## src/rtl/time_count.sv

```systemverilog
// time_count: 24-hour time-of-day counter with prescaler, delayed load from the set bus,
// registered BCD digits and second/day strobes.
module time_count #(
   parameter int CLK_FREQ = 50_000_000,
   parameter int CNT_W    = 26
) (
   input  logic       clk,
   input  logic       rst,
   input  logic       load_req,
   input  logic       run,
   input  logic [7:0] hour_set,
   input  logic [7:0] min_set,
   input  logic [7:0] sec_set,
   output logic [7:0] hour,
   output logic [7:0] min,
   output logic [7:0] sec,
   output logic [7:0] hour_bcd,
   output logic [7:0] min_bcd,
   output logic [7:0] sec_bcd,
   output logic       sec_tick,
   output logic       day_wrap
);
   logic             load_q, load_d;
   logic [CNT_W-1:0] cnt_q, cnt_d;
   logic [7:0]       hour_q, hour_d, min_q, min_d, sec_q, sec_d;
   logic [7:0]       hour_bcd_q, hour_bcd_d, min_bcd_q, min_bcd_d, sec_bcd_q, sec_bcd_d;
   logic             sec_tick_q, sec_tick_d, day_wrap_q, day_wrap_d;
   logic             tick, sec_end, min_end, hour_end;

   function automatic logic [7:0] to_bcd(input logic [7:0] v);
      return {4'(v / 8'd10), 4'(v % 8'd10)};
   endfunction

   // load_req is delayed one cycle so the set bus has settled when it is captured
   always_comb begin
      load_d     = load_req;
      tick       = run && !load_q && (cnt_q == CNT_W'(CLK_FREQ - 1));
      sec_end    = sec_q == 8'd59;
      min_end    = min_q == 8'd59;
      hour_end   = hour_q == 8'd23;
      cnt_d      = (load_q || tick) ? '0 : run ? cnt_q + 1'b1 : cnt_q;
      sec_d      = load_q ? (sec_set > 8'd59 ? 8'd0 : sec_set)
                 : tick ? (sec_end ? 8'd0 : sec_q + 8'd1) : sec_q;
      min_d      = load_q ? (min_set > 8'd59 ? 8'd0 : min_set)
                 : (tick && sec_end) ? (min_end ? 8'd0 : min_q + 8'd1) : min_q;
      hour_d     = load_q ? (hour_set > 8'd23 ? 8'd0 : hour_set)
                 : (tick && sec_end && min_end) ? (hour_end ? 8'd0 : hour_q + 8'd1) : hour_q;
      sec_tick_d = tick;
      day_wrap_d = tick && sec_end && min_end && hour_end;
      hour_bcd_d = to_bcd(hour_d);
      min_bcd_d  = to_bcd(min_d);
      sec_bcd_d  = to_bcd(sec_d);
   end

   always_ff @(posedge clk or posedge rst) begin
      if (rst) begin
         load_q     <= 1'b0;
         cnt_q      <= '0;
         hour_q     <= 8'd0;
         min_q      <= 8'd0;
         sec_q      <= 8'd0;
         hour_bcd_q <= 8'd0;
         min_bcd_q  <= 8'd0;
         sec_bcd_q  <= 8'd0;
         sec_tick_q <= 1'b0;
         day_wrap_q <= 1'b0;
      end else begin
         load_q     <= load_d;
         cnt_q      <= cnt_d;
         hour_q     <= hour_d;
         min_q      <= min_d;
         sec_q      <= sec_d;
         hour_bcd_q <= hour_bcd_d;
         min_bcd_q  <= min_bcd_d;
         sec_bcd_q  <= sec_bcd_d;
         sec_tick_q <= sec_tick_d;
         day_wrap_q <= day_wrap_d;
      end
   end

   assign hour     = hour_q;
   assign min      = min_q;
   assign sec      = sec_q;
   assign hour_bcd = hour_bcd_q;
   assign min_bcd  = min_bcd_q;
   assign sec_bcd  = sec_bcd_q;
   assign sec_tick = sec_tick_q;
   assign day_wrap = day_wrap_q;
endmodule

```

## config.mk

```make
export PLATFORM = asap7
export DESIGN_NAME = time_count
export DESIGN_NICKNAME = d
export VERILOG_FILES = /design/src/rtl/time_count.sv
export SDC_FILE = /design/constraint.sdc
export NUM_CORES = 1
export LEC_CHECK = 0
export BUFFER_PORTS_ARGS = -buffer_cell BUFx2_ASAP7_75t_R
export CAP_MARGIN = 20
export CELL_PAD_IN_SITES_DETAIL_PLACEMENT = 0
export CELL_PAD_IN_SITES_GLOBAL_PLACEMENT = 1
export CORE_MARGIN = 1
export CORE_UTILIZATION = 47
export CORNER = WC
export DETAILED_ROUTE_END_ITERATION = 7
export PLACE_DENSITY_LB_ADDON = 0.1
export SYNTH_ARGS = -nofsm -noshare
export SYNTH_HDL_FRONTEND = slang
export SYNTH_SLANG_ARGS = --single-unit
export TNS_END_PERCENT = 30
```

## constraint.sdc

```tcl
# times in ps, capacitances in fF
create_clock -name clk -period 920 [get_ports clk]
set_clock_uncertainty 10 [all_clocks]
set_input_delay 138 -clock clk [delete_from_list [all_inputs] [get_ports clk]]
set_output_delay 138 -clock clk [all_outputs]
set_load 5 [all_outputs]
```

==> reports/summary.txt <==
status -> finished, final reports clean
# setup viols final -> 0
vias per cell -> 7.47
Non-Filler Instances -> 906
IO Pins -> 78
layout cell share with drive strength beyond 1 -> 30.7%
via count -> 6769
max-cap violation count -> 0
ANT cells -> 0
Post-route DRC -> 0
DRT iter0 DRCs -> 199
largest net degree at the start of global routing -> 51
Post-Route WL -> 1.86 mm
vias in the first global route -> 6213
htree depth -> 3
# rows -> 49
post-CTS setup buffers -> 0
Reg2Reg Launch Point -> cnt_q[2]
Design Area, Final -> 95.8 um^2
hold_buf cts -> 0
Seq cells post-synth -> 74
RSZ-0062 raised after global routing -> false
post-layout util -> 54.5%
Worst Setup SP -> cnt_q[2]
sequential share of power -> 33.5%
PD cells -> 1720 mW/mm^2
DP Worst Slack -> 62.2 ps
Post-Syn Instances -> 660
Post-DP HPWL -> 1.38 mm
Initial Utilization -> 47.5%
Sw Share -> 38.0%
# placed instances -> 890
min cycle time layout -> 873 ps
total negative slack -> 0 ps
Hold/Removal Path Class -> in -> reg
Final nets -> 831
area growth from synthesis to layout -> 14.7%
I/O Buffers -> 77
Clock transition at path regs -> 37 ps
Die ar. -> 235 um^2
Max-slew headroom -> 22.0%
drt first pass iters -> 5
Setup crit start kind -> register
Cell Area, Synth -> 83.6 um^2
number of buffers created by CTS -> 9
Comb pwr share -> 33.4%
core area -> 176 um^2
Pwr Total -> 0.165 mW
sequential-to-total area share from yosys stat -> 33.6%
final hold vios -> 0
Clock Path Buffers -> 2
post_cts resized -> 0
GRT Overall Usage -> 9.78%
Clock Latency Late Sink -> 94 ps
Chip Width -> 15.3 um
crit path capture type -> register
Clock Power Share -> 33.1%
Worst Path Max Fanout -> 9
total grt overflow -> 0
clk sinks -> 74
Int Pwr -> 0.101 mW
Final GP Congestion -> 0.571
leakage -> 1080 nW
crit path DAT -> 950 ps
routed len/inst -> 2.05 um
count of different cell masters after synthesis -> 38
FMAX -> 1150 MHz
fin crit share -> 94.9%
Antenna Nets Post-Route -> 0
Placement Cell Area -> 93.9 um^2
CP required -> 997 ps
Final Worst Setup Slack -> 46.8 ps
CTS tree -> built
mean cell area of the mapped netlist -> 0.127 um^2
worst hold start -> load_req
critical path class -> reg -> reg
maximum VDD drop -> 658 uV
Final Max Slew Viols -> 0
YS warnings -> 1
Die Ht -> 15.3 um
global-route wire length before repair -> 2.99 mm
WHS -> 30.4 ps
Net Sw Power -> 0.0627 mW
root buf cell -> BUFx4
worst slew pin tran -> 250 ps
-- sequential cells by signal, summed over array words and instances, names as in the netlist --
name,count
day_wrap,1
hour,7
min,7
cnt_q,26
sec_tick,1
hour_bcd,8
sec_bcd,8
sec,7
load_q,1
min_bcd,8
-- routing by layer --
metal  wire length [um]  global-route usage [%]  vias up
M2                  709                    23.0     3765
M4                  154                    2.24       58
M7                    0                       0        -
M6                    0                       0        0
M5                   54                    2.65        0
M3                  937                    19.8      391
M1                    -                       -     2555
-- cell usage in the layout (no fill, tap or decap), types with 5 or more instances in the layout --
cell | Yosys | layout
BUFx2 | 35 | 97
INVx1 | 81 | 80
DFFASRHQNx1 | 74 | 74
TIEHIx1 | 1 | 74
AO21x1 | 53 | 53
AND3x1 | 41 | 41
AND2x2 | 38 | 38
OA21x2 | 38 | 38
NAND2x1 | 35 | 35
OR3x1 | 34 | 34
NOR2x1 | 29 | 29
OAI21x1 | 18 | 18
AND4x1 | 17 | 17
OR4x1 | 15 | 15
OR2x2 | 15 | 15
XNOR2x2 | 13 | 13
AOI21x1 | 13 | 13
AO32x1 | 12 | 12
NOR3x1 | 11 | 11
OR5x1 | 10 | 10
OA211x2 | 10 | 10
AND5x1 | 9 | 9
AO221x1 | 9 | 9
BUFx4 | 0 | 9
NAND3x1 | 8 | 8
AO22x1 | 8 | 8
AOI22x1 | 5 | 5
-- cell usage after synthesis --
| cell type | n | share of area (%) |
|---|---|---|
| INVx1 | 81 | 4.2 |
| AO222x2 | 1 | 0.21 |
| AOI211x1 | 1 | 0.21 |
| OA31x2 | 3 | 0.79 |
| AND2x2 | 38 | 4.0 |
| AO31x2 | 1 | 0.28 |
| INVx2 | 3 | 0.21 |
| OAI22x1 | 1 | 0.17 |
| AO32x1 | 12 | 1.7 |
| AND3x1 | 41 | 4.3 |
| BUFx2 | 35 | 3.1 |
| XOR2x2 | 4 | 0.77 |
| AND4x1 | 17 | 2.1 |
| AND5x1 | 9 | 1.3 |
| AOI221x1 | 3 | 0.73 |
| OR2x2 | 15 | 1.6 |
| OR4x1 | 15 | 1.8 |
| AOI21x1 | 13 | 1.8 |
| AO21x1 | 53 | 5.5 |
| OR3x1 | 34 | 3.6 |
| TIEHIx1 | 1 | 0.052 |
| XNOR2x2 | 13 | 2.5 |
| NOR2x1 | 29 | 3.0 |
| OA21x2 | 38 | 4.6 |
| OA211x2 | 10 | 1.4 |
| OA221x2 | 1 | 0.28 |
| AO33x2 | 2 | 0.35 |
| AO22x1 | 8 | 1.3 |
| NAND2x1 | 35 | 3.7 |
| BUFx3 | 5 | 0.52 |
| MAJx2 | 3 | 0.47 |
| AO221x1 | 9 | 1.6 |
| NAND3x1 | 8 | 1.5 |
| OR5x1 | 10 | 1.4 |
| AOI22x1 | 5 | 0.87 |
| DFFASRHQNx1 | 74 | 34 |
| NOR3x1 | 11 | 2.1 |
| OAI21x1 | 18 | 2.5 |
-- worst max-delay path: stages (launching register included) --
cell and delay [ps]:
DFFASRHQNx1 116, OR4x1 92, NOR2x1 44, AND4x1 83
BUFx2 71, AOI21x1 28, NAND2x1 64, INVx2 51
OA211x2 74, OA21x2 40, OA31x2 56, AND2x2 41
AO21x1 33, AO222x2 60
-- path summary, 6_finish.rpt --
| kind | end | slack [ps] | depth (start not counted) |
|---|---|---|---|
| max in group asynchronous | sec_bcd[1] | 601 | 3 |
| min in group asynchronous | hour_bcd[1] | 78 | 2 |
| hold / removal | load_q | 30 | 1 |
| setup / recovery | min_bcd[2] | 47 | 13 |
| hold reg to reg | cnt_q[13] | 94 | 1 |
| setup reg to reg | min_bcd[2] | 47 | 13 |
-- cells by family (layout without fill, tap and decap cells) --
| kind of cell | after synthesis | after routing | synth area share (%) |
|---|---|---|---|
| adders and majority gates | 3 | 3 | 0.471 |
| xor gates and xnor gates | 17 | 17 | 3.26 |
| and+or+nand+nor | 262 | 262 | 30.3 |
| other | 1 | 74 | 0.0523 |
| AOI/OAI and AO/OA | 179 | 179 | 24.3 |
| DFF | 74 | 74 | 33.6 |
| buffers and inverters | 124 | 199 | 8.03 |
-- final cells by class --
| cell class | instances | area [um^2] |
|---|---|---|
| clock buffers | 13 | 1.68 |
| clock inverters | 3 | 0.219 |
| fillers | 992 | 79.9 |
| inverters | 84 | 3.75 |
| multi-input cells | 461 | 48.8 |
| flip-flops and latches | 74 | 28.1 |
| well taps | 98 | 2.86 |
| tie cells | 74 | 3.24 |
| repair buffers | 99 | 7.28 |
-- power groups by stage --
stage / clock network (mW) / registers [mW] / logic [mW]
floorplan: 0 / 0.0563 / 0.0441
global placement: 0 / 0.0567 / 0.0545
detailed placement: 0 / 0.0567 / 0.0548
CTS: 0.0557 / 0.0553 / 0.0550
global route: 0.0581 / 0.0555 / 0.0575
finish: 0.0547 / 0.0553 / 0.0551
Note: power is estimated with default switching activity, not from simulation.
